$ cat src/rtl/cosx_job_sequencer.sv
// Job sequencer in front of the cos(x) engine: queues (x, y) jobs, issues them one
// at a time with a Start pulse, and hands each finished Result out through a valid/ready slot.
module cosx_job_sequencer #(
    parameter int DEPTH = 4,
    parameter int XW    = 16,
    parameter int YW    = 8
) (
    input  logic                   clk,
    input  logic                   rst,
    input  logic                   in_valid,
    output logic                   in_ready,
    input  logic [XW-1:0]          in_x,
    input  logic [YW-1:0]          in_y,
    output logic                   eng_start,
    output logic [XW-1:0]          eng_x,
    output logic [YW-1:0]          eng_y,
    input  logic                   eng_ready,
    input  logic [XW-1:0]          eng_result,
    output logic                   out_valid,
    input  logic                   out_ready,
    output logic [XW-1:0]          out_result,
    output logic [XW-1:0]          out_x,
    output logic                   busy,
    output logic [$clog2(DEPTH):0] level,
    output logic [1:0]             dbg_state
);

    localparam int AW = $clog2(DEPTH);
    localparam int LW = AW + 1;

    typedef enum logic [1:0] {
        S_IDLE      = 2'd0,
        S_ISSUE     = 2'd1,
        S_WAIT_LOW  = 2'd2,
        S_WAIT_HIGH = 2'd3
    } state_t;

    // Handshakes: a transfer happens on a rising clk edge where valid and ready are
    // both high; in_ready depends only on registered occupancy, never on out_ready.

    logic [XW-1:0] r_mem_x [DEPTH];
    logic [YW-1:0] r_mem_y [DEPTH];
    logic [LW-1:0] r_wr_ptr;
    logic [LW-1:0] r_rd_ptr;

    state_t        r_state;
    logic          r_eng_start;
    logic [XW-1:0] r_eng_x;
    logic [YW-1:0] r_eng_y;
    logic          r_out_valid;
    logic [XW-1:0] r_out_result;
    logic [XW-1:0] r_out_x;

    logic [LW-1:0] w_level;
    logic          w_full;
    logic          w_push;
    logic          w_slot_free;
    logic          w_pop;
    logic          w_capture;
    logic [XW-1:0] w_head_x;
    logic [YW-1:0] w_head_y;

    assign w_level     = r_wr_ptr - r_rd_ptr;
    assign w_full      = (w_level == LW'(DEPTH));
    assign w_push      = in_valid && !w_full;
    assign w_slot_free = !r_out_valid || out_ready;
    assign w_pop       = (r_state == S_IDLE) && (w_level != '0) && w_slot_free;
    assign w_capture   = (r_state == S_WAIT_HIGH) && eng_ready;
    assign w_head_x    = r_mem_x[r_rd_ptr[AW-1:0]];
    assign w_head_y    = r_mem_y[r_rd_ptr[AW-1:0]];

    // Storage carries no reset: an entry is only read after the pointers say it was written.
    always_ff @(posedge clk) begin
        if (w_push) begin
            r_mem_x[r_wr_ptr[AW-1:0]] <= in_x;
            r_mem_y[r_wr_ptr[AW-1:0]] <= in_y;
        end
    end

    always_ff @(posedge clk or negedge rst) begin
        if (!rst) begin
            r_wr_ptr <= '0;
            r_rd_ptr <= '0;
        end else begin
            if (w_push) begin
                r_wr_ptr <= r_wr_ptr + LW'(1);
            end
            if (w_pop) begin
                r_rd_ptr <= r_rd_ptr + LW'(1);
            end
        end
    end

    // The Start pulse is registered on the ISSUE cycle, so it lands two edges after a push
    // into an idle sequencer. eng_x/eng_y are only reloaded on the next pop.
    always_ff @(posedge clk or negedge rst) begin
        if (!rst) begin
            r_state     <= S_IDLE;
            r_eng_start <= 1'b0;
            r_eng_x     <= '0;
            r_eng_y     <= '0;
        end else begin
            r_eng_start <= 1'b0;
            case (r_state)
                S_IDLE: begin
                    if (w_pop) begin
                        r_eng_x <= w_head_x;
                        r_eng_y <= w_head_y;
                        r_state <= S_ISSUE;
                    end
                end
                S_ISSUE: begin
                    r_eng_start <= 1'b1;
                    r_state     <= S_WAIT_LOW;
                end
                S_WAIT_LOW: begin
                    if (!eng_ready) begin
                        r_state <= S_WAIT_HIGH;
                    end
                end
                S_WAIT_HIGH: begin
                    if (eng_ready) begin
                        r_state <= S_IDLE;
                    end
                end
                default: begin
                    r_state <= S_IDLE;
                end
            endcase
        end
    end

    // A capture wins over a simultaneous consumer accept: the slot stays full with the new job.
    always_ff @(posedge clk or negedge rst) begin
        if (!rst) begin
            r_out_valid  <= 1'b0;
            r_out_result <= '0;
            r_out_x      <= '0;
        end else if (w_capture) begin
            r_out_valid  <= 1'b1;
            r_out_result <= eng_result;
            r_out_x      <= r_eng_x;
        end else if (r_out_valid && out_ready) begin
            r_out_valid  <= 1'b0;
        end
    end

    assign in_ready   = !w_full;
    assign eng_start  = r_eng_start;
    assign eng_x      = r_eng_x;
    assign eng_y      = r_eng_y;
    assign out_valid  = r_out_valid;
    assign out_result = r_out_result;
    assign out_x      = r_out_x;
    assign busy       = (r_state != S_IDLE);
    assign level      = w_level;
    assign dbg_state  = r_state;

endmodule

$ cat config.mk
export PLATFORM = asap7
export DESIGN_NAME = cosx_job_sequencer
export DESIGN_NICKNAME = d
export VERILOG_FILES = /design/src/rtl/cosx_job_sequencer.sv
export SDC_FILE = /design/constraint.sdc
export NUM_CORES = 1
export LEC_CHECK = 0
export BUFFER_PORTS_ARGS = -buffer_cell BUFx2_ASAP7_75t_R
export CAP_MARGIN = 20
export CORE_MARGIN = 1
export CORE_UTILIZATION = 60
export CORNER = TC
export CTS_BUF_LIST = BUFx8_ASAP7_75t_R
export CTS_CLUSTER_DIAMETER = 15
export DETAILED_ROUTE_END_ITERATION = 8
export GPL_TIMING_DRIVEN = 0
export MAX_ROUTING_LAYER = M5
export PLACE_DENSITY = 0.81
export SLEW_MARGIN = 25
export SYNTH_ARGS = -nofsm -noshare
export SYNTH_HDL_FRONTEND = slang
export SYNTH_SLANG_ARGS = --single-unit
$ cat constraint.sdc
# times in ps, capacitances in fF
create_clock -name clk -period 954 [get_ports clk]
set_clock_uncertainty 5 [all_clocks]
set_input_delay 47.7 -clock clk [delete_from_list [all_inputs] [get_ports clk]]
set_output_delay 47.7 -clock clk [all_outputs]
set_load 2 [all_outputs]
==> results of run 1 <==
==> cell usage in the layout (no fill, tap or decap) <==
cell type and count:
INVx1 162, BUFx2 157, OA211x2 123, DFFHQNx1 96
AO21x2 77, DFFASRHQNx1 66, TIEHIx1 66, AO21x1 59
NAND2x1 40, NOR2x1 25, AOI211x1 24, AOI22x1 24
AND2x2 20, OA21x2 18, BUFx8 17, BUFx6f 16
OAI21x1 8, XNOR2x2 7, INVx5 6, BUFx3 5
AND3x1 5, INVx4 4, INVx2 3, OR2x2 3
INVx3 3, XOR2x2 2, BUFx4f 2, BUFx12f 1
OR3x1 1, FAx1 1
==> worst reg2reg max path: stages, from the launching register on <==
cell         delay (ps)
DFFASRHQNx1          61
BUFx6f               27
INVx1                33
BUFx2                46
AND2x2               31
FAx1                 18
XNOR2x2              35
XNOR2x2              46
BUFx2                38
OAI21x1              42
BUFx6f               35
AO21x2               26
==> final cells by class <==
cell class / instances / area [um2] / area share (%)
multi-input cells: 437 / 47.71 / 35.96
clock inverters: 15 / 1.298 / 0.9782
plain buffers: 70 / 6.605 / 4.979
repair buffers: 111 / 8.106 / 6.111
tie cells: 66 / 2.887 / 2.176
flip-flops and latches: 162 / 53.01 / 39.96
well taps: 100 / 2.916 / 2.198
clock buffers: 17 / 2.974 / 2.242
inverters: 163 / 7.144 / 5.386
==> path summary, 6_finish.rpt <==
kind	start	endpoint	slack, ps	cells past startpoint
worst max register to register	r_rd_ptr[0]	r_mem_x[0][13]	499	11
worst min register to register	eng_y[7]	eng_y[7]	52	1
worst max-delay path	r_rd_ptr[0]	in_ready	446	10
min in group clk	eng_ready	dbg_state[0]	8	3
worst min-delay path	rst	out_result[7]	-0.6	1
max in group asynchronous	rst	eng_x[8]	884	1
==> routing by layer <==
metal	track usage, %	vias to the layer above	part of all wire [%]
M1	-	3108	-
M2	29.16	4314	38
M3	22.88	565	47
M4	2.703	62	13
M5	2.958	0	2.5
M6	-	0	0
M7	-	-	0
==> sequential cells by signal, indices dropped and copies added (netlist names) <==
register    flops
r_mem_y        32
r_wr_ptr        3
eng_x          16
r_mem_x        64
eng_y           8
out_valid       1
out_result     16
dbg_state       2
eng_start       1
out_x          16
r_rd_ptr        3
==> stage by stage <==
step                      area [um2]  worst slack [ps]  util (%)  cells
after floorplan                117.4             540.4         -    898
after global placement         128.2             508.9     68.97   1107
after detailed placement       128.2             507.7     68.98   1107
after CTS                      132.6             450.8     71.36   1141
after global routing           132.6             438.9     71.36   1141
final                          132.6             446.3     71.36   1141
==> cells by family (layout without fill, tap and decap cells) <==
logic type | Yosys count | count (layout) | synth area share, %
buf+inv | 233 | 376 | 12.01
compound gates | 333 | 333 | 33.04
flops | 162 | 162 | 46.29
simple gates | 94 | 94 | 7.181
fa+ha+maj | 1 | 1 | 0.1783
other cells | 1 | 66 | 0.03820
xor+xnor | 9 | 9 | 1.261
==> implementation parameters, run 1 <==
Parameter                              Value

Critical path
  Critical path's top delay family    buffers and inverters
  Type of element launching the critical path    register
  Slowest Stage Delay on Critical Path    61 ps
  Crit-path max FO    10
  Category of the worst setup path capture point    output pin
  Worst path most repeated cell    BUFx2
  Worst path required time    approximately 900 ps
  Worst Path Class, Setup    reg2out
  Worst path slowest cell    DFFASRHQNx1
  Cell breakdown of the critical path    BUFx6f, INVx1, BUFx2, AND2x2, FAx1, OR2x2, BUFx6f, BUFx2, OR2x2, BUFx2
  WP buf/inv    6
  Arr. time, crit path    455 ps

STA
  Setup repair after global routing missed its margin    no
  Final critical-path required period    507.7 ps
  Pin slew with the least headroom to its limit    ~220 ps
  Ratio of final minimum period to clock period    53.22%
  Final-report hold violation count    1
  Final total negative setup slack    0 ps
  Final count of negative-setup-slack endpoints    0
  Worst slack on hold paths    -0.5598 ps
  Slew HR    about 33%
  Fin. max-slew vios    0
  Fmax    1970 MHz

Route
  Post-route DRC    0
  M4 routed wirelength    303 um
  Antenna Violating Nets Remaining    0
  Number of DRC markers in iteration 0    roughly 190
  Vias per std cell    7.054
  First-pass DRT Iterations    4
  Routed wire length    2398 um
  Routed wirelength normalized by instance count    2.102 um
  DR WL M3    1122 um
  Routed length on M2    911 um
  Via count    8049

Clock tree
  Number of clock sinks seen by CTS    162
  Clk Tree Root Cell    BUFx8
  Max H-tree Level    4
  CTS hold repair buffers    2
  TritonCTS clock tree    done
  Clk Latency, worst-skew pair    roughly 65 ps
  Cts bufs inserted    17
  Post-CTS sizing    0
  CTS max path bufs    2
  Setup bufs post-CTS    0
  Worst-path clk slew    between 15 and 20 ps

Global route
  Grt ovf    0
  Wire length of the first global-routing pass    approximately 3700 um
  Overall fraction of global-route tracks in use    15.34%
  Maximum number of pins on one net before global-route repair    67
  Via count of the first global-routing pass    between 7000 and 8000

Floorplan
  Initial core utilization    61.60%
  Area inside the core boundary    185.9 um2
  Overall die area    around 250 um2
  Die X-Extent    15.81 um
  Number of rows in the core area    50
  Floorplan die height    15.81 um
  Boundary Pins    110

Flow run
  Max-cap check violation count    0

Yosys
  Leading cell type by number of instances after synthesis    INVx1
  Synthesized area per cell    0.1375 um2
  Top cells by area in the synthesized netlist    DFFHQNx1 24%, DFFASRHQNx1 22%, OA211x2 13%, AO21x2 6.9%, INVx1 6.2%
  Post-synthesis instance area    about 110 um2
  Post-Synthesis Cells    833
  Flip-flop and latch count after synthesis    162
  Part of the Yosys area used for sequential elements    46.29%
  Share of Yosys cell area claimed by the top area cell type    24.45%
  Area leader, netlist    DFFHQNx1
  Fraction of registers with async set/reset    40.74%
  Synth Warn #    1
  Top flip-flop cell by instance count after synthesis    DFFHQNx1
  Top cell types by occurrence after synthesis    162 x INVx1, 123 x OA211x2, 96 x DFFHQNx1
  Count of cell types in the netlist    26

Finish
  Synth-to-Final Area Change    15.84%
  Diodes inserted    0
  Number of nets in the layout    around 1100
  Filler Cells Inserted    a little under 1000
  Share of post-route cells with drive strength above 1    between 40 and 50%

Min path
  Path type of the worst min-delay path    in2async

Status
  Status    finished with violations
  Failing checks    hold timing

Place
  Final RePlAce weighted congestion    0.6413
  HPWL after detailed placement    1792 um
  Number of port buffers    about 110
Power of run 1 is not shown: default switching activity piles up to over one toggle a cycle in this logic, so the estimate is an artifact.
==> run 2: changes to the inputs <==
--- a/config.mk
+++ b/config.mk
@@ -8,14 +8,14 @@
 export BUFFER_PORTS_ARGS = -buffer_cell BUFx2_ASAP7_75t_R
 export CAP_MARGIN = 20
 export CORE_MARGIN = 1
-export CORE_UTILIZATION = 60
+export CORE_UTILIZATION = 54
 export CORNER = TC
 export CTS_BUF_LIST = BUFx8_ASAP7_75t_R
 export CTS_CLUSTER_DIAMETER = 15
 export DETAILED_ROUTE_END_ITERATION = 8
 export GPL_TIMING_DRIVEN = 0
 export MAX_ROUTING_LAYER = M5
-export PLACE_DENSITY = 0.81
+export PLACE_DENSITY = 0.77
 export SLEW_MARGIN = 25
 export SYNTH_ARGS = -nofsm -noshare
 export SYNTH_HDL_FRONTEND = slang
==> constraint.sdc (replaced) <==
# times in ps, capacitances in fF
create_clock -name clk -period 431 [get_ports clk]
set_clock_uncertainty 5 [all_clocks]
set_input_delay 21.55 -clock clk [delete_from_list [all_inputs] [get_ports clk]]
set_output_delay 21.55 -clock clk [all_outputs]
set_load 2 [all_outputs]
==> run 2 against run 1 <==
  * The flow now finishes without violations
  * Register-to-register slack got worse by 480 ps
  * Die area increased by 9.7%
  * Global-route usage decreased by 0.84 points
  * Hold slack better by 4.2 ps
  * Setup slack lost 430 ps
  * Non-clock buffer count grew 26
  * Sequential share of layout area shrank 1.1 points
  * Design area is 2.8% higher
  * Cell count increased by 2.8%
  * Critical path type unchanged
  * Highest routed layer unchanged
==> implementation parameters, run 2 (same netlist as run 1, synthesis figures left out) <==
Parameter                              Value

Finish
  Top library cells by usage in the layout, fill and taps aside    177 x BUFx2, 161 x INVx1, 123 x OA211x2, 96 x DFFHQNx1, 77 x AO21x2
  Diodes inserted    0 (unchanged)
  Max FFs per register    64 (unchanged)
  Post-route cell area    136.3 um2 (+2.8%)
  Filler Cells Inserted    1071 (+10%)
  Most frequent standard cell in the layout excluding fill and tap cells    BUFx2
  Share of post-route cells with drive strength above 1    46.02% (+1.4 points)
  Number of nets in the layout    1100 (+2.4%)
  Final core utilization    65.57% (-5.8 points)
  Synth-to-Final Area Change    19.03%

Critical path
  Slowest Stage Delay on Critical Path    64 ps (+3 ps)
  Type of element launching the critical path    register
  Arr. time, crit path    392 ps (-63 ps)
  Reg2Reg Capture Point    dbg_state[0]
  Cell breakdown of the critical path    BUFx6f, INVx3, BUFx6f, AND2x2, FAx1, XNOR2x2, XNOR2x2, BUFx6f, OR2x2, BUFx2
  Worst path required time    404 ps (-497 ps)
  Worst path slowest cell    DFFASRHQNx1
  Reg2reg start    r_rd_ptr[0]
  Worst Reg-to-Reg Cells    13 (+2)
  Crit-path max FO    10 (unchanged)
  Category of the worst setup path capture point    output pin
  Worst path most repeated cell    BUFx6f
  Critical path capture point    in_ready
  Internal reg-to-reg setup slack    20 ps (-479 ps)
  Crit. Startpoint    r_rd_ptr[0]
  Critical path's top delay family    buffers and inverters
  Worst Path Class, Setup    reg2out
  WP buf/inv    5 (-1)
  Worst path depth    10 (unchanged)

STA
  Ratio of final minimum period to clock period    97.17%
  Final count of negative-setup-slack endpoints    0 (unchanged)
  Fin. max-slew vios    0 (unchanged)
  Worst slack on hold paths    3.637 ps (+4.196 ps)
  Final critical-path required period    418.8 ps
  Final-report hold violation count    0 (-1)
  Fmax    2388 MHz
  Pin slew with the least headroom to its limit    223.9 ps (+8.757 ps)
  Setup repair after global routing missed its margin    no
  Slew HR    30.03% (-2.7 points)

Clock tree
  Number of clock sinks seen by CTS    162 (unchanged)
  Cts bufs inserted    17 (unchanged)
  Clk Tree Root Cell    BUFx8
  Max H-tree Level    4 (unchanged)
  Worst-path clk slew    19 ps (about the same)
  Clk Latency, worst-skew pair    65 ps (about the same)
  TritonCTS clock tree    done
  CTS max path bufs    2 (unchanged)

Global route
  Overall fraction of global-route tracks in use    14.50% (-0.84 points)
  Maximum number of pins on one net before global-route repair    66 (-1.5%)
  Via count of the first global-routing pass    7466 (+3.9%)
  Wire length of the first global-routing pass    3918 um (+5.9%)
  Grt ovf    0 (unchanged)

Place
  Number of port buffers    109 (unchanged)
  Final RePlAce weighted congestion    0.6317 (-1.5%)
  HPWL after detailed placement    1838 um (+2.5%)
  Cell area reported after detailed placement    128.4 um2 (+0.14%)

Route
  Via count    8242 (+2.4%)
  Post-route DRC    0 (unchanged)
  Antenna Violating Nets Remaining    0 (unchanged)
  Routed wirelength normalized by instance count    2.150 um (+2.3%)
  Routed wire length    2522 um (+5.2%)
  Number of DRC markers in iteration 0    243 (+27%)
  Vias per std cell    7.026 (-0.40%)
  First-pass DRT Iterations    4 (unchanged)

Min path
  Path type of the worst min-delay path    in2async

Floorplan
  Floorplan die height    16.56 um (+4.7%)
  Overall die area    274.3 um2 (+9.7%)
  Boundary Pins    110 (unchanged)
  Initial core utilization    55.09% (-6.5 points)
  Area inside the core boundary    207.9 um2 (+12%)
  Die X-Extent    16.56 um (+4.7%)
  Number of rows in the core area    53 (+6.0%)

Status
  Status    complete, no violations

Flow run
  Max-cap check violation count    0 (unchanged)
## run 2: timing repair
item / CTS / global route
hold buffers: 26 / 0
pin swaps: 0 / 1
endpoints found under the hold margin: 85 / 0
setup endpoints to repair: 107 / 1
resized for setup: 7 / 1
setup buffers: 0 / 4
## run 2: how the worst min path moves through the flow
stage / endpoint / cells after the start
floorplan: dbg_state[0] / 0
global placement: dbg_state[0] / 2
detailed placement: dbg_state[0] / 2
CTS: out_result[11] / 4
global route: out_result[11] / 4
finish: out_result[8] / 3
## run 2: per-stage QoR
step | setup WS, ps | TNS, ps | std cells
2_1_floorplan | 17.44 | 0 | 898
3_3_place_gp | -11.68 | -482.0 | 1113
3_5_place_dp | -13.43 | -649.4 | 1113
4_1_cts | 2.187 | 0 | 1169
5_1_grt | 2.992 | 0 | 1173
6_report | 12.21 | 0 | 1173
## run 2: layer usage
metal / track usage [%] / routed length (um) / part of all wire [%] / vias to the layer above
M4: 2.589 / 244 / 9.7 / 56
M1: - / - / - / 3160
M5: 2.228 / 42 / 1.7 / 0
M3: 22.22 / 1230 / 49 / 494
M6: - / 0 / 0 / 0
M2: 27.38 / 1004 / 40 / 4532
M7: - / 0 / 0 / -
## run 2: layout make-up
cell class                      instances  area [um2]  share of cell area (%)
Clock buffer                           18       3.149                   2.310
Tie cell                               66       2.887                   2.118
Clock inverter                         14       2.479                   1.818
Sequential cell                       162       53.01                   38.89
Tap cell                              106       3.091                   2.268
Buffer                                 68       6.605                   4.845
Timing Repair Buffer                  139       10.21                   7.487
Multi-Input combinational cell        437       47.71                   35.00
Inverter                              163       7.173                   5.263
## run 2: worst min-delay path: stages
cell and delay [ps]:
BUFx2 13, BUFx2 16, BUFx3 63
Power of run 2 is left out for the same reason.
